## src/rtl/lc_ctrl_pkg.sv

```systemverilog
// Shared definitions for the pipelined LEGv8 control unit: opcodes, ALUOp codes, cond codes, control bundle.
// Latency: n/a (constants, types and pure functions only).
// Backpressure: n/a.
package lc_ctrl_pkg;

    localparam int ALUOP_BITS = 3;

    // ALUOp encodings
    localparam logic [ALUOP_BITS-1:0] ALUOP_PASSB = 3'b000;
    localparam logic [ALUOP_BITS-1:0] ALUOP_ADD   = 3'b010;
    localparam logic [ALUOP_BITS-1:0] ALUOP_SUB   = 3'b011;
    localparam logic [ALUOP_BITS-1:0] ALUOP_AND   = 3'b100;
    localparam logic [ALUOP_BITS-1:0] ALUOP_XOR   = 3'b110;

    // Full 11-bit opcodes (instruction[31:21])
    localparam logic [10:0] OP_LDUR = 11'b11111000010;
    localparam logic [10:0] OP_STUR = 11'b11111000000;
    localparam logic [10:0] OP_ADDS = 11'b10101011000;
    localparam logic [10:0] OP_SUBS = 11'b11101011000;
    localparam logic [10:0] OP_AND  = 11'b10001010000;
    localparam logic [10:0] OP_EOR  = 11'b11001010000;
    localparam logic [10:0] OP_LSR  = 11'b11010011010;
    // Shorter opcodes, compared against the top bits only
    localparam logic [9:0]  OP_ADDI  = 10'b1001000100;
    localparam logic [5:0]  OP_B     = 6'b000101;
    localparam logic [7:0]  OP_CBZ   = 8'b10110100;
    localparam logic [7:0]  OP_BCOND = 8'b01010100;

    // B.cond condition codes (instruction[3:0])
    localparam logic [3:0] COND_EQ = 4'h0;
    localparam logic [3:0] COND_NE = 4'h1;
    localparam logic [3:0] COND_GE = 4'hA;
    localparam logic [3:0] COND_LT = 4'hB;

    typedef struct packed {
        logic                  ALUSrc;
        logic                  ShiftEn;
        logic                  SetFlags;
        logic [ALUOP_BITS-1:0] ALUOp;
        logic                  MemWrite;
        logic                  MemRead;
        logic                  RegWrite;
        logic                  MemToReg;
    } ctrl_t;

    // nzvc = {N,Z,V,C}; C is not consulted by any supported condition.
    function automatic logic cond_eval(input logic [3:0] cond, input logic [3:0] nzvc);
        logic res;
        logic unused_c;
        unused_c = nzvc[0];
        case (cond)
            COND_EQ: res = nzvc[2];
            COND_NE: res = ~nzvc[2];
            COND_LT: res = nzvc[3] ^ nzvc[1];
            COND_GE: res = ~(nzvc[3] ^ nzvc[1]);
            default: res = 1'b0;
        endcase
        return res;
    endfunction

    // Mask bit order: bit0 EQ, bit1 NE, bit2 LT, bit3 GE.
    function automatic logic cond_enabled(input logic [3:0] cond, input logic [3:0] en);
        logic res;
        case (cond)
            COND_EQ: res = en[0];
            COND_NE: res = en[1];
            COND_LT: res = en[2];
            COND_GE: res = en[3];
            default: res = 1'b0;
        endcase
        return res;
    endfunction

endpackage

```

## src/rtl/pipelined_control_unit_decode.sv

```systemverilog
// Combinational ID-stage decoder: opcode + cond -> control bundle, branch class, Reg2Loc, illegal.
// Latency: 0 cycles (pure combinational).
// Backpressure: none; qualification by valid/flush happens in the parent.
module ctrl_decode
    import lc_ctrl_pkg::*;
#(
    parameter logic [3:0] COND_EN = 4'b0111
) (
    input  logic [10:0] i_opcode,     // instruction[31:21]
    input  logic [3:0]  i_cond,       // instruction[3:0]
    output ctrl_t       o_ctrl,       // EX/MEM/WB control bundle
    output logic        o_reg2loc,
    output logic        o_uncond_br,
    output logic        o_is_b,
    output logic        o_is_cbz,
    output logic        o_is_bcond,   // only for enabled condition codes
    output logic        o_illegal
);

    always_comb begin
        o_ctrl      = '0;
        o_reg2loc   = 1'b0;
        o_uncond_br = 1'b0;
        o_is_b      = 1'b0;
        o_is_cbz    = 1'b0;
        o_is_bcond  = 1'b0;
        o_illegal   = 1'b0;
        if (i_opcode == OP_LDUR) begin
            o_ctrl.ALUSrc   = 1'b1;
            o_ctrl.ALUOp    = ALUOP_ADD;
            o_ctrl.MemRead  = 1'b1;
            o_ctrl.RegWrite = 1'b1;
            o_ctrl.MemToReg = 1'b1;
        end else if (i_opcode == OP_STUR) begin
            // Store data register sits in the Rt field, hence Reg2Loc.
            o_reg2loc       = 1'b1;
            o_ctrl.ALUSrc   = 1'b1;
            o_ctrl.ALUOp    = ALUOP_ADD;
            o_ctrl.MemWrite = 1'b1;
        end else if (i_opcode[10:1] == OP_ADDI) begin
            o_ctrl.ALUSrc   = 1'b1;
            o_ctrl.ALUOp    = ALUOP_ADD;
            o_ctrl.RegWrite = 1'b1;
        end else if (i_opcode == OP_ADDS) begin
            o_ctrl.ALUOp    = ALUOP_ADD;
            o_ctrl.SetFlags = 1'b1;
            o_ctrl.RegWrite = 1'b1;
        end else if (i_opcode == OP_SUBS) begin
            o_ctrl.ALUOp    = ALUOP_SUB;
            o_ctrl.SetFlags = 1'b1;
            o_ctrl.RegWrite = 1'b1;
        end else if (i_opcode == OP_AND) begin
            o_ctrl.ALUOp    = ALUOP_AND;
            o_ctrl.RegWrite = 1'b1;
        end else if (i_opcode == OP_EOR) begin
            o_ctrl.ALUOp    = ALUOP_XOR;
            o_ctrl.RegWrite = 1'b1;
        end else if (i_opcode == OP_LSR) begin
            // Shifter does the work; the ALU just passes its B operand through.
            o_ctrl.ShiftEn  = 1'b1;
            o_ctrl.ALUOp    = ALUOP_PASSB;
            o_ctrl.RegWrite = 1'b1;
        end else if (i_opcode[10:5] == OP_B) begin
            o_uncond_br = 1'b1;
            o_is_b      = 1'b1;
        end else if (i_opcode[10:3] == OP_CBZ) begin
            o_reg2loc = 1'b1;
            o_is_cbz  = 1'b1;
        end else if (i_opcode[10:3] == OP_BCOND) begin
            if (cond_enabled(i_cond, COND_EN)) begin
                o_is_bcond = 1'b1;
            end else begin
                o_illegal = 1'b1;
            end
        end else begin
            o_illegal = 1'b1;
        end
    end

endmodule

```

## src/rtl/pipelined_control_unit.sv

```systemverilog
// Pipelined LEGv8 control: decodes ID, carries controls through EX/MEM/WB, owns NZVC, resolves branches in ID.
// Latency: ALU controls +1, memory controls +2, writeback controls +3 cycles after ID.
// Backpressure: stall holds ID (EX gets a bubble, MEM/WB keep draining); flush squashes ID; flag_hazard asks for a stall.
// Ports: clk/reset (async, active-high); instruction/instr_valid/stall/flush/rd_zero and live alu_* flags in;
//        ID-stage Reg2Loc/UncondBr/BrTaken/flag_hazard/illegal, ex_*/mem_*/wb_* registered controls and flags out.
module pipelined_control_unit
    import lc_ctrl_pkg::*;
#(
    parameter int         ALUOP_W  = 3,
    parameter int         FLAG_FWD = 1,
    parameter logic [3:0] COND_EN  = 4'b0111
) (
    input  logic               clk,
    input  logic               reset,
    input  logic [31:0]        instruction,
    input  logic               instr_valid,
    input  logic               stall,
    input  logic               flush,
    input  logic               rd_zero,
    input  logic               alu_negative,
    input  logic               alu_zero,
    input  logic               alu_overflow,
    input  logic               alu_carry,
    output logic               Reg2Loc,
    output logic               UncondBr,
    output logic               BrTaken,
    output logic               flag_hazard,
    output logic               illegal,
    output logic               ex_ALUSrc,
    output logic               ex_ShiftEn,
    output logic               ex_SetFlags,
    output logic [ALUOP_W-1:0] ex_ALUOp,
    output logic               mem_MemWrite,
    output logic               mem_MemRead,
    output logic               wb_RegWrite,
    output logic               wb_MemToReg,
    output logic [3:0]         flags
);

    localparam bit P_FWD = (FLAG_FWD != 0);

    ctrl_t      w_dec_ctrl;
    logic       w_dec_reg2loc;
    logic       w_dec_uncond;
    logic       w_dec_is_b;
    logic       w_dec_is_cbz;
    logic       w_dec_is_bcond;
    logic       w_dec_illegal;

    logic       w_id_ok;
    logic       w_id_load;
    logic       w_ex_setter;
    logic [3:0] w_alu_flags;
    logic [3:0] w_fsel;
    logic       w_hazard;
    logic       w_unused_bits;

    ctrl_t      r_ex_ctrl;
    logic       r_ex_valid;
    logic       r_mem_mem_write;
    logic       r_mem_mem_read;
    logic       r_mem_reg_write;
    logic       r_mem_mem_to_reg;
    logic       r_wb_reg_write;
    logic       r_wb_mem_to_reg;
    logic [3:0] r_flags;

    ctrl_decode #(
        .COND_EN (COND_EN)
    ) u_decode (
        .i_opcode    (instruction[31:21]),
        .i_cond      (instruction[3:0]),
        .o_ctrl      (w_dec_ctrl),
        .o_reg2loc   (w_dec_reg2loc),
        .o_uncond_br (w_dec_uncond),
        .o_is_b      (w_dec_is_b),
        .o_is_cbz    (w_dec_is_cbz),
        .o_is_bcond  (w_dec_is_bcond),
        .o_illegal   (w_dec_illegal)
    );

    // Register/immediate fields are consumed by the datapath, not here.
    assign w_unused_bits = ^instruction[20:4];

    assign w_id_ok     = instr_valid & ~flush;
    assign w_id_load   = instr_valid & ~stall & ~flush;
    assign w_ex_setter = r_ex_valid & r_ex_ctrl.SetFlags;
    assign w_alu_flags = {alu_negative, alu_zero, alu_overflow, alu_carry};

    // Flags a B.cond in ID should see: the EX result if it is about to land in NZVC and forwarding is built.
    assign w_fsel   = (P_FWD && w_ex_setter) ? w_alu_flags : r_flags;
    // Without forwarding the register is one cycle stale while a setter sits in EX.
    assign w_hazard = ~P_FWD & w_id_ok & w_dec_is_bcond & w_ex_setter;

    assign Reg2Loc     = w_id_ok & w_dec_reg2loc;
    assign UncondBr    = w_id_ok & w_dec_uncond;
    assign flag_hazard = w_hazard;
    assign illegal     = w_id_ok & w_dec_illegal;
    assign BrTaken     = w_id_ok & ( w_dec_is_b
                                   | (w_dec_is_cbz & rd_zero)
                                   | (w_dec_is_bcond & ~w_hazard & cond_eval(instruction[3:0], w_fsel)));

    always_ff @(posedge clk or posedge reset) begin
        if (reset) begin
            r_ex_valid       <= 1'b0;
            r_ex_ctrl        <= '0;
            r_mem_mem_write  <= 1'b0;
            r_mem_mem_read   <= 1'b0;
            r_mem_reg_write  <= 1'b0;
            r_mem_mem_to_reg <= 1'b0;
            r_wb_reg_write   <= 1'b0;
            r_wb_mem_to_reg  <= 1'b0;
            r_flags          <= 4'b0000;
        end else begin
            // Bubbles carry an all-zero bundle so downstream stages need no valid qualification.
            r_ex_valid       <= w_id_load;
            r_ex_ctrl        <= w_id_load ? w_dec_ctrl : '0;
            r_mem_mem_write  <= r_ex_ctrl.MemWrite;
            r_mem_mem_read   <= r_ex_ctrl.MemRead;
            r_mem_reg_write  <= r_ex_ctrl.RegWrite;
            r_mem_mem_to_reg <= r_ex_ctrl.MemToReg;
            r_wb_reg_write   <= r_mem_reg_write;
            r_wb_mem_to_reg  <= r_mem_mem_to_reg;
            if (w_ex_setter) begin
                r_flags <= w_alu_flags;
            end
        end
    end

    assign ex_ALUSrc    = r_ex_ctrl.ALUSrc;
    assign ex_ShiftEn   = r_ex_ctrl.ShiftEn;
    assign ex_SetFlags  = r_ex_ctrl.SetFlags;
    assign ex_ALUOp     = ALUOP_W'(r_ex_ctrl.ALUOp);
    assign mem_MemWrite = r_mem_mem_write;
    assign mem_MemRead  = r_mem_mem_read;
    assign wb_RegWrite  = r_wb_reg_write;
    assign wb_MemToReg  = r_wb_mem_to_reg;
    assign flags        = r_flags;

endmodule

```

## config.mk

```make
export PLATFORM = asap7
export DESIGN_NAME = pipelined_control_unit
export DESIGN_NICKNAME = d
export VERILOG_FILES = /design/src/rtl/lc_ctrl_pkg.sv /design/src/rtl/pipelined_control_unit_decode.sv /design/src/rtl/pipelined_control_unit.sv
export SDC_FILE = /design/constraint.sdc
export NUM_CORES = 1
export LEC_CHECK = 0
export ABC_AREA = 1
export BUFFER_PORTS_ARGS = -buffer_cell BUFx2_ASAP7_75t_R
export CORE_MARGIN = 0.75
export CORE_UTILIZATION = 45
export CORNER = TC
export CTS_CLUSTER_SIZE = 14
export DETAILED_ROUTE_END_ITERATION = 6
export GPL_ROUTABILITY_DRIVEN = 0
export PLACE_DENSITY = 0.79
export SLEW_MARGIN = 10
export SYNTH_ARGS = -nofsm -noshare
export SYNTH_HDL_FRONTEND = slang
export SYNTH_SLANG_ARGS = --single-unit
```

## constraint.sdc

```tcl
# times in ps, capacitances in fF
create_clock -name clk -period 230 [get_ports clk]
set_input_delay 11.5 -clock clk [delete_from_list [all_inputs] [get_ports clk]]
set_output_delay 11.5 -clock clk [all_outputs]
set_load 2 [all_outputs]
```

# Word-level counts from Yosys, hierarchy flattened
# Cells that the tools add are included.
# classes
n_eq_ne	14
n_mux	89
bitwise_logic	17
reduce_logical	2
# op_table
op	count
11-bit == test (second input constant)	7
1-bit 2-to-1 mux	76
3-bit 2-to-1 mux	6
1-bit bitwise AND	10
10-bit == test (second input constant)	1
10-bit 2-to-1 mux	1
4-bit == test (second input constant)	2
8-bit by 7-bit == test with 1-bit output (second input constant)	1
8-bit == test (second input constant)	1
4-bit 2-to-1 mux	2
6-bit by 3-bit == test with 1-bit output (second input constant)	1
2-bit 2-to-1 mux	3
4-bit by 1-bit == test with 1-bit output (second input constant)	1
4-bit logical NOT	1
1-bit inverter	4
1-bit one-hot mux with 4 select lines	1
3-bit OR reduction	1
1-bit OR	2
1-bit bitwise XOR	1
# word_totals
reg_bits	21
in_bits	42
output_inout_bits	19
word_cells	139

# Longest topological paths before layout
# Gate-level depths: netlist of the first run.
# depth
depth_word	29
ltp_mapped	8

# Cells and area by module
# From an unflattened synthesis of the first run, not the netlist that was laid out.
# unflattened
cells_unflattened	178
area_unflattened_um2	22.380
# by_module_without_submodules
module	instances	cells_per_inst	area_per_inst_um2	seq_area_each_um2
pipelined_control_unit	1	99	14.113	7.961
ctrl_decode	1	79	8.267	0.000

# Worst setup path after synthesis of the first run
# Ideal clock, no wire load.
# synth_path
path_kind	register to output
start	reg r_ex_valid
end	out BrTaken
t_arrival_ps	204.9
required_time_ps	218.5
path_slack_ps	13.6
path_stages_with_launch	9
n_path_buf	1
cell_sequence	DFFASRHQNx1 -> BUFx6f -> NOR2x2 -> INVx3 -> OAI21x1 -> XNOR2x1 -> AND2x4 -> OAI21x1 -> AOI21x1
# synth_between
elab_chain_cells	8
word_cells_on_any_way	9
cone_classes	mux: 2; bitwise: 7
# synth_rtl
item	line_no	rtl
start: declaration	pipelined_control_unit.sv:59	logic r_ex_valid;
start signal: assignment	pipelined_control_unit.sv:116	r_ex_valid <= w_id_load;
1-bit bitwise AND (*)	pipelined_control_unit.sv:87	assign w_ex_setter = r_ex_valid & r_ex_ctrl.SetFlags;
4-bit 2-to-1 mux (*)	n/a	
1-bit bitwise XOR	lc_ctrl_pkg.sv:54, lc_ctrl_pkg.sv:55	
1-bit inverter	lc_ctrl_pkg.sv:55	COND_GE: res = ~(nzvc[3] ^ nzvc[1]);
1-bit one-hot mux with 4 select lines (*)	lc_ctrl_pkg.sv:51	case (cond)
1-bit bitwise AND (*)	pipelined_control_unit.sv:101	| (w_dec_is_bcond & ~w_hazard & cond_eval(instruction[3:0], w_fsel)));
1-bit OR (*)	pipelined_control_unit.sv:101	
1-bit bitwise AND (*)	pipelined_control_unit.sv:99	assign BrTaken = w_id_ok & ( w_dec_is_b
end: declaration	pipelined_control_unit.sv:26	output logic BrTaken,
# Every way passes the cells marked *; elsewhere a longest branch is shown, timed or not.

# Worst setup path in the final report of the first run
# layout_path
start	reg r_ex_ctrl (netlist bit ex_SetFlags)
end	out BrTaken
# layout_between
elab_chain_cells	8
word_cells_on_any_way	9
cone_classes	mux: 2; bitwise: 7
# layout_rtl
item	line_no	rtl
start: declaration	pipelined_control_unit.sv:58	ctrl_t r_ex_ctrl;
start signal: assignment	pipelined_control_unit.sv:117	r_ex_ctrl <= w_id_load ? w_dec_ctrl : '0;
1-bit bitwise AND (*)	pipelined_control_unit.sv:87	
4-bit 2-to-1 mux (*)	n/a	
1-bit bitwise XOR	lc_ctrl_pkg.sv:54, lc_ctrl_pkg.sv:55	
1-bit inverter	lc_ctrl_pkg.sv:55	
1-bit one-hot mux with 4 select lines (*)	lc_ctrl_pkg.sv:51	
1-bit bitwise AND (*)	pipelined_control_unit.sv:101	
1-bit OR (*)	pipelined_control_unit.sv:101	
1-bit bitwise AND (*)	pipelined_control_unit.sv:99	
# Marks and branches as above.

==> results by group, run 1 <==
Timing
  • Final setup fails: 1
  • Period utilization: 1.24
  • Worst Clk Skew: 4.02 ps
  • Worst-margin pin slew: 149 ps
  • RSZ-0062 raised after global routing: true
  • Worst slew margin: 0.534
  • FMAX: 3500 MHz
  • Final Max Tran Viols: 0
  • Final hold violation count: 0
  • Final WS setup: -55.4 ps
  • Tmin final: 285 ps
  • Hold_ws: 2.39 ps

Setup path
  • Critical path's largest stage delay: 66 ps
  • Buf/Inv on CP: 3
  • CP required: 219 ps
  • Crit-path cells: BUFx3, NOR2x2, INVx3, OAI21x1, XNOR2x1, AND2x4, OAI21x1, AOI21x1, BUFx3
  • CP startpoint kind: flip-flop
  • CP Class: flip-flop to output pin
  • Crit-path max FO: 2
  • Worst path slowest cell: DFFASRHQNx1
  • Crit. End Element: output pin
  • CP top delay family: flip-flops
  • Data arrival, critical path: 274 ps

Die
  • Chip Height: 7.88 µm
  • Ports: 61
  • Starting Density: 0.464
  • Core region area: 39.6 µm²
  • Die Width: 7.88 µm
  • Row count: 23
  • Die Area: 62.2 µm²

Detailed routing
  • DRT Wirelength: 282 µm
  • Routed wire length per instance: 1.03 µm
  • First-pass DRT Iterations: 2
  • DRC Markers: 0
  • WL M4: 29 µm
  • Vias after detailed routing: 1349
  • M3 wire len: 131 µm
  • Antenna Nets Post-Route: 0
  • DR iter-0 viols: 27
  • Vias/cell: 4.91
  • DRT M2 WL: 109 µm

CTS
  • Max clock buf depth: 2
  • Clock latency on the worst-skew pair: 45 ps
  • H-tree levels: 1
  • TritonCTS buffer count: 3
  • Clk sinks: 19
  • Clock Tree Root: BUFx2
  • CTS tree: built
  • Clk slew on worst S/H paths: 31 ps

Outcome
  • Failing checks: setup timing
  • Status: complete, but fails checks

Global routing
  • Total Routing Usage GR: 0.0636
  • Vias in the first global route: 1335
  • Largest net degree at the start of global routing: 20
  • Wire length of the first global-routing pass: 498 µm
  • Gr ovfl total: 0

Logic synthesis
  • Post-synthesis simple-gate area fraction: 0.328
  • Synth cell types: 25
  • Compound-Gate Fraction of Synth Area: 0.122
  • Gate Count Post-Synth: 153
  • Mean Syn Cell Area: 0.120 µm²
  • Xor-xnor portion of the synthesized cell area: 0.00954
  • Adder-cell share of the synthesized area: 0
  • Top_reg_cell synth: DFFASRHQNx1
  • Ys async rst share: 1.00
  • Synth Register Bits: 19
  • Largest family of logic cells by synthesized area: simple AND/OR/NAND/NOR gates
  • Register area share after synthesis: 0.393
  • Number of synthesis warnings: 1
  • Synth Cell Area: 18.3 µm²

Power and ir drop
  • Switching share of power: 0.359
  • Leak pwr: 0.0191 µW
  • Pwr Total: 134 µW
  • Worst VDD drop: 2.09 mV
  • Switching power: 48.0 µW
  • Share of power burned in the clock network: 0.340
  • Seq pwr share: 0.406
  • Internal: 85.8 µW
  • P per Cell Area: 5380 mW/mm²
  • Combinational power share: 0.254

Placement
  • I/O Buffers: 42
  • Placed cells: 258
  • Post-DP Area: 23.5 µm²
  • DP Wirelength: 241 µm

Cells and area
  • Post-route insts no fill: 275
  • Final nets: 272
  • Synthesis-to-layout area growth: 35.6%
  • Area of the multi-input gates: 8.49 µm²
  • Share of cells above drive strength 1: 0.349
  • Seq. cell area: 7.20 µm²
  • Final Cell Area: 24.9 µm²
  • Antenna Cells: 0
  • Filler Cell Count: 233

Worst hold path
  • Hold crit path type: input port to flip-flop

Run
  • Max-Cap Viols: 0
==> final cells by class <==
type                            count  share of cell area
Tie cell                           20              0.0352
Inverter                           44              0.0791
Tap cell                           46              0.0539
Timing Repair Buffer               61               0.189
Clock buffer                        4              0.0117
Sequential cell                    19               0.290
Multi-Input combinational cell     81               0.341
==> what timing repair did <==
action,CTS,global route
cloned,0,0
setup buffers,2,1
setup endpoints to repair,1,1
gates resized for setup,2,0
hold buffers,8,2
pin swaps,5,2
endpoints found under the hold margin,25,2
==> path summary, 6_finish.rpt <==
kind | to | slack (ps) | depth (start not counted) | from
min | flags[1] | 2 | 4 | alu_overflow
min reg2reg | mem_MemWrite | 44 | 1 | r_ex_ctrl[3]
min in group asynchronous | wb_MemToReg | 14 | 3 | reset
max reg2reg | flags[0] | 49 | 6 | r_ex_valid
max | BrTaken | -55 | 9 | ex_SetFlags
max in group asynchronous | ex_ALUOp[2] | 185 | 3 | reset
==> cell usage after synthesis (2+ instances only) <==
cell type	count	area, µm²
NOR3x1	2	0.321
AND2x2	3	0.262
BUFx6f	2	0.292
AOI21x1	4	0.467
AND2x4	2	0.292
OR3x1	2	0.175
NOR2x1	18	1.57
NAND2x1	12	1.05
AND3x1	8	0.700
INVx1	42	1.84
NAND3x1	4	0.642
BUFx2	5	0.365
AND4x1	3	0.306
OA21x2	5	0.510
OAI21x1	10	1.17
OR4x1	4	0.408
DFFASRHQNx1	19	7.20
==> routing by layer <==
metal,vias to the layer above,global-route usage,share of wire
M1,586,-,-
M5,0,0.0332,0.039
M6,0,0,0
M2,683,0.134,0.39
M4,15,0.0168,0.10
M7,-,0,0
M3,65,0.128,0.46
==> tightest hold or removal path: cells and delay by family <==
kind / cells / cell delay, ps
buffers and inverters: 3 / 40
AOI/OAI and AO/OA: 1 / 15
==> sequential cells by signal (all words and copies together), names as in the netlist <==
register         flops
ex_ShiftEn           1
r_ex_ctrl            3
wb_RegWrite          1
mem_MemWrite         1
ex_ALUSrc            1
flags                4
mem_MemRead          1
wb_MemToReg          1
r_ex_valid           1
ex_ALUOp             3
ex_SetFlags          1
r_mem_reg_write      1
==> power groups by stage <==
stage / sequential (µW) / clock (µW) / combinational (µW)
floorplan: 56.4 / 0 / 19.3
global placement: 56.7 / 0 / 30.2
detailed placement: 56.7 / 0 / 30.4
CTS: 54.7 / 46.1 / 32.7
global route: 54.3 / 49.0 / 36.3
finish: 54.4 / 45.5 / 34.0
==> through the flow <==
| step | setup TNS [ps] | utilization | worst slack [ps] |
|---|---|---|---|
| CTS | -62.6 | 0.623 | -62.6 |
| finish | -55.4 | 0.629 | -55.4 |
| global placement | -13.6 | 0.593 | -13.6 |
| global route | -69.4 | 0.629 | -69.4 |
| detailed placement | -13.6 | 0.593 | -13.6 |
| floorplan | 0 | - | 13.6 |
==> cell usage in the layout, fill, tap and decap left out, drive strengths merged <==
cell,instances
TIEHI,19
NAND2,13
NOR3,2
AND4,3
AND3,8
BUF,65
DFFASRHQN,19
OA21,5
OAI21,10
XNOR2,1
AOI21,4
TIELO,1
OR4,4
AO21,1
OR3,2
AND2,5
NAND3,4
INV,44
NOR2,19
==> cell families (layout without fill, tap and decap cells) <==
family | count (synthesis) | in the layout
AOI/OAI and AO/OA | 20 | 20
buffers and inverters | 51 | 109
and+or+nand+nor | 60 | 60
DFF | 19 | 19
xor gates and xnor gates | 1 | 1
other | 2 | 20
No activity file was read; power rests on OpenSTA's default activity.
==> inputs of run 2 (changes only) <==
- BUFFER_PORTS_ARGS: -buffer_cell BUFx2_ASAP7_75t_R -> -buffer_cell BUFx4_ASAP7_75t_R
==> run 2 against run 1 <==
Net effect: the flow still finishes with violations (setup timing); register-to-register slack worse by 16 ps; wire length is 2.8% higher; first-iteration DRC count is 11% lower; maximum frequency is 2.7% lower; final cell count is 1.8% lower; critical path depth is 1 lower; setup slack worse by 8.0 ps; die area stayed put; core utilization is 2.4 points higher.
==> results by group, run 2 (synthesis gave the netlist of run 1 again) <==
Outcome
  • Status: complete, but fails checks
  • Failing checks: setup timing

Timing
  • Tmin final: 293 ps
  • FMAX: 3410 MHz
  • Final hold violation count: 0
  • Final setup fails: 1
  • Final Max Tran Viols: 0
  • RSZ-0062 raised after global routing: true
  • Worst-margin pin slew: 152 ps
  • Period utilization: 1.28
  • Worst Clk Skew: 3.61 ps
  • Worst slew margin: 0.524
  • Final WS setup: -63.4 ps

Detailed routing
  • Vias/cell: 4.99
  • First-pass DRT Iterations: 2
  • Antenna Nets Post-Route: 0
  • DRC Markers: 0
  • WL M4: 24 µm
  • DR iter-0 viols: 24
  • M3 wire len: 138 µm
  • Routed wire length per instance: 1.07 µm
  • DRT Wirelength: 290 µm
  • Vias after detailed routing: 1347
  • DRT M2 WL: 116 µm

Die
  • Chip Height: 7.88 µm
  • Die Width: 7.88 µm
  • Core region area: 39.6 µm²
  • Row count: 23
  • Die Area: 62.2 µm²
  • Starting Density: 0.464
  • Ports: 61

Power and ir drop
  • P per Cell Area: 5880 mW/mm²
  • Leak pwr: 0.0221 µW
  • Worst VDD drop: 2.21 mV

CTS
  • Clock latency on the worst-skew pair: 45 ps
  • H-tree levels: 1
  • TritonCTS buffer count: 3
  • Clock Tree Root: BUFx2
  • Max clock buf depth: 2
  • Clk sinks: 19
  • Clk slew on worst S/H paths: 32 ps
  • CTS tree: built

Setup path
  • Data arrival, critical path: 282 ps
  • Crit-path max FO: 4
  • Flop-to-flop setup slack: 33 ps
  • CP required: 219 ps
  • CP startpoint kind: flip-flop
  • CP Class: flip-flop to output pin
  • Crit. End Element: output pin

Global routing
  • Gr ovfl total: 0
  • Wire length of the first global-routing pass: 513 µm
  • Total Routing Usage GR: 0.0657
  • Vias in the first global route: 1295
  • Largest net degree at the start of global routing: 20

Placement
  • Setup Slack @ Placement: -20.1 ps
  • I/O Buffers: 42
  • DP Wirelength: 253 µm

Cells and area
  • Final core occ: 0.653
  • Antenna Cells: 0
  • Synthesis-to-layout area growth: 40.9%
  • Most common cell after layout, fill and taps aside: INVx1
  • Final nets: 267
  • Max FFs per register: 4
  • Share of cells above drive strength 1: 0.335
  • Most frequent cells in the layout: INVx1, BUFx4, DFFASRHQNx1, TIEHIx1, NOR2x1

Worst hold path
  • Hold crit path type: input port to flip-flop

Run
  • Max-Cap Viols: 0
-- run 2: changes by cell type in the layout (fill, tap and decap cells not counted), sizes merged --
cell	change
BUF	-5
-- run 2: timing repair --
| action | in CTS | in global routing |
|---|---|---|
| hold buffers | 3 | 0 |
| endpoints found under the setup margin | 1 | 1 |
| setup buffers | 3 | 1 |
| pin swaps | 5 | 3 |
| hold endpoints to repair | 4 | 0 |
| gates resized for setup | 1 | 1 |
-- run 2: critical path, cell delays in order, from the launching register on --
cell and delay (ps):
DFFASRHQNx1 84, NOR2x2 26, INVx3 13, OAI21x1 15
XNOR2x1 29, AND2x4 24, OAI21x1 13, AOI21x1 12
BUFx4f 20
-- run 2: power breakdown --
group	switching [µW]	total (µW)	internal, µW
clock network	29.7	61.4	31.7
logic	19.4	35.8	16.3
registers	0.438	54.7	54.2
-- run 2: final cells by class --
| cell class | instances | area [µm²] |
|---|---|---|
| Clock buffer | 4 | 0.423 |
| Fill cell | 217 | 13.7 |
| Tap cell | 46 | 1.34 |
| Timing Repair Buffer | 56 | 5.54 |
| Multi-Input combinational cell | 81 | 8.49 |
| Sequential cell | 19 | 7.20 |
| Inverter | 44 | 1.97 |
| Tie cell | 20 | 0.875 |
-- run 2: final timing paths --
kind,from,end,depth (start not counted)
worst min-delay path,stall,r_ex_valid,3
worst min register to register,r_ex_ctrl[2],mem_MemRead,1
worst max-delay path,r_ex_valid,BrTaken,8
min in group asynchronous,reset,wb_RegWrite,2
max in group asynchronous,reset,ex_ShiftEn,2
worst max register to register,r_ex_valid,flags[1],6
-- run 2: metrics by stage --
stage	total power (µW)	hold WS, ps	TNS [ps]	cell area, µm²	std cells
finish	152	3.75	-63.4	25.8	270
global route	157	1.91	-77.9	25.8	270
CTS	153	3.27	-66.1	25.7	269
detailed placement	91.6	42.9	-20.1	24.7	259
global placement	91.3	43.0	-16.6	24.7	259
floorplan	75.7	13.8	0	19.1	171
-- run 2: routing by layer --
layer / part of all wire / GRT usage
M3: 0.48 / 0.137
M6: 0 / 0
M4: 0.083 / 0.0147
M2: 0.40 / 0.140
M7: 0 / 0
M5: 0.038 / 0.0303
==> inputs of run 3 (changes only) <==
- ABC_AREA: 1 -> default
- CORE_ASPECT_RATIO: default -> 2
- PLACE_DENSITY: 0.79 -> 0.8
==> run 3 against run 2 <==
Net effect: the run still ends with setup timing unresolved; largest cell class unchanged; final cell count shrank 4.1%; non-clock buffer count shrank 2; maximum frequency grew 1.1%; via count is essentially flat; final area shrank 4.7%; highest routed layer unchanged.
==> results by group, run 3 <==
Power and ir drop
  • Leak pwr: 0.0202 µW
  • P per Cell Area: 5620 mW/mm²
  • Worst VDD drop: 2.71 mV

Global routing
  • Largest net degree at the start of global routing: 20
  • Wire length of the first global-routing pass: 567 µm
  • Gr ovfl total: 0
  • Vias in the first global route: 1459
  • Total Routing Usage GR: 0.0746

Detailed routing
  • DRT M2 WL: 91 µm
  • DRT Wirelength: 334 µm
  • Routed wire length per instance: 1.29 µm
  • Uppermost layer routed: M5
  • Vias after detailed routing: 1346
  • Antenna Nets Post-Route: 0
  • WL M4: 20 µm
  • M3 wire len: 195 µm
  • Vias/cell: 5.20
  • DRC Markers: 0
  • DR iter-0 viols: 13
  • First-pass DRT Iterations: 4

CTS
  • Clk sinks: 19
  • H-tree levels: 1
  • Clock Tree Root: BUFx2
  • CTS tree: built
  • Max clock buf depth: 2
  • Clock latency on the worst-skew pair: 47 ps
  • Postcts setup bufs: 0
  • TritonCTS buffer count: 3
  • Clk slew on worst S/H paths: 35 ps

Die
  • Die Area: 59.6 µm²
  • Starting Density: 0.471
  • Row count: 31
  • Core region area: 36.2 µm²
  • Ports: 61
  • Chip Height: 10.2 µm
  • Die Width: 5.85 µm

Logic synthesis
  • Synth Register Bits: 19
  • Gate Count Post-Synth: 128
  • Number of synthesis warnings: 1
  • Area share of the largest cell type after synthesis: 0.423
  • Synth cell count leaders: INVx1, DFFASRHQNx1, AND2x2
  • Most frequent cell after synthesis: INVx1
  • Register area share after synthesis: 0.423
  • Top_reg_cell synth: DFFASRHQNx1
  • Area contributors post-synth: DFFASRHQNx1, INVx1, OA21x2, AND2x2, NAND2x1
  • Mean Syn Cell Area: 0.133 µm²
  • Synth Cell Area: 17.0 µm²
  • Synth cell types: 32
  • Ys async rst share: 1.00
  • Synth area leader: DFFASRHQNx1

Cells and area
  • Most frequent cells in the layout: BUFx4, INVx1, DFFASRHQNx1, TIEHIx1, BUFx2
  • Most common cell after layout, fill and taps aside: BUFx4
  • Synthesis-to-layout area growth: 44.7%
  • Share of cells above drive strength 1: 0.477
  • Filler Cell Count: 200
  • Final nets: 240
  • Antenna Cells: 0
  • Post-route insts no fill: 259
  • Max FFs per register: 4

Setup path
  • Crit. End Element: output pin
  • Crit-path max FO: 4
  • Flop-to-flop setup slack: 41 ps
  • CP required: 219 ps
  • Critical path's largest stage delay: 78 ps
  • CP Class: flip-flop to output pin
  • Worst path slowest cell: DFFASRHQNx1
  • CP startpoint kind: flip-flop
  • Data arrival, critical path: 279 ps
  • Crit-path cells: OA21x2, OR5x1, OAI21x1, OA31x2, OA21x2, BUFx6f
  • Crit-path most repeated cell: OA21x2

Worst hold path
  • Hold crit path type: input port to asynchronous set/reset pin

Run
  • Max-Cap Viols: 0

Timing
  • Tmin final: 290 ps
  • Final WS setup: -60.3 ps
  • Worst Clk Skew: 0.361 ps
  • Final Max Tran Viols: 0
  • FMAX: 3440 MHz
  • Final setup fails: 1
  • Period utilization: 1.26
  • Final hold violation count: 0
  • Worst slew margin: 0.516
  • RSZ-0062 raised after global routing: true
  • Hold_ws: 2.00 ps
  • Worst-margin pin slew: 155 ps

Outcome
  • Failing checks: setup timing
  • Status: complete, but fails checks

Placement
  • Placed cells: 248
  • Setup Slack @ Placement: -18.9 ps
  • DP Wirelength: 295 µm
  • I/O Buffers: 42
-- run 3: report_power, final --
| part | internal [µW] | leakage, µW | total [µW] | switching [µW] |
|---|---|---|---|---|
| Combinational | 17.4 | 0.0172 | 36.2 | 18.8 |
| Sequential | 54.1 | 0.00271 | 54.4 | 0.372 |
| Clock | 15.7 | 0.000307 | 47.7 | 32.0 |
| Total | 87.1 | 0.0202 | 138 | 51.2 |
-- run 3: final timing paths --
kind                         startpoint     endpoint  cells after the start
min in group clk                  stall   r_ex_valid                      3
hold / removal                    reset     flags[3]                      2
hold reg to reg            r_ex_ctrl[2]  mem_MemRead                      1
setup / recovery            ex_SetFlags      BrTaken                      6
max in group asynchronous         reset   ex_ShiftEn                      2
setup reg to reg            ex_SetFlags     flags[1]                      4
-- run 3: stage by stage --
stage | TNS (ps) | util | instance area (µm²) | total power, µW
finish | -60.3 | 0.681 | 24.6 | 138
global route | -70.1 | 0.681 | 24.6 | 144
CTS | -60.0 | 0.679 | 24.6 | 138
detailed placement | -18.9 | 0.657 | 23.8 | 90.4
global placement | -18.1 | 0.657 | 23.8 | 89.8
floorplan | 0 | - | 17.8 | 72.9
-- run 3: routing by layer --
layer | up-vias | GRT usage
M1 | 534 | -
M2 | 699 | 0.102
M3 | 82 | 0.193
M4 | 31 | 0.0173
M5 | 0 | 0.0454
M6 | 0 | 0
M7 | - | 0
-- run 3: area by class of cell --
class                      instances  area [µm²]  share of cell area
tie                               20       0.875              0.0355
sequential                        19        7.20               0.292
clock inverter                     1      0.0875             0.00355
inverter                          31        1.39              0.0562
timing repair buffer              54        5.28               0.214
tap                               62        1.81              0.0734
clock buffer                       3       0.219             0.00888
multi-input combinational         69        7.77               0.316
-- run 3: critical path, delay by kind of cell, from the launching register on --
family,cells,cell delay [ps]
AOI/OAI and AO/OA,4,95
buffers and inverters,1,16
and+or+nand+nor,1,42
DFF,1,78
-- run 3: kinds of logic (layout without fill, tap and decap cells) --
kind of cell / after synthesis / in the layout / share of synthesized area
xor gates and xnor gates: 2 / 2 / 0.0189
AOI/OAI and AO/OA: 16 / 16 / 0.115
buffers and inverters: 38 / 89 / 0.115
other: 2 / 20 / 0.00514
and+or+nand+nor: 51 / 51 / 0.323
DFF: 19 / 19 / 0.423
-- run 3: repair_timing --
action | 4_1_cts | 5_1_grt
hold buffers | 6 | 1
resized for setup | 2 | 0
pin swaps | 4 | 0
hold endpoints to repair | 6 | 1
setup endpoints to repair | 1 | 1
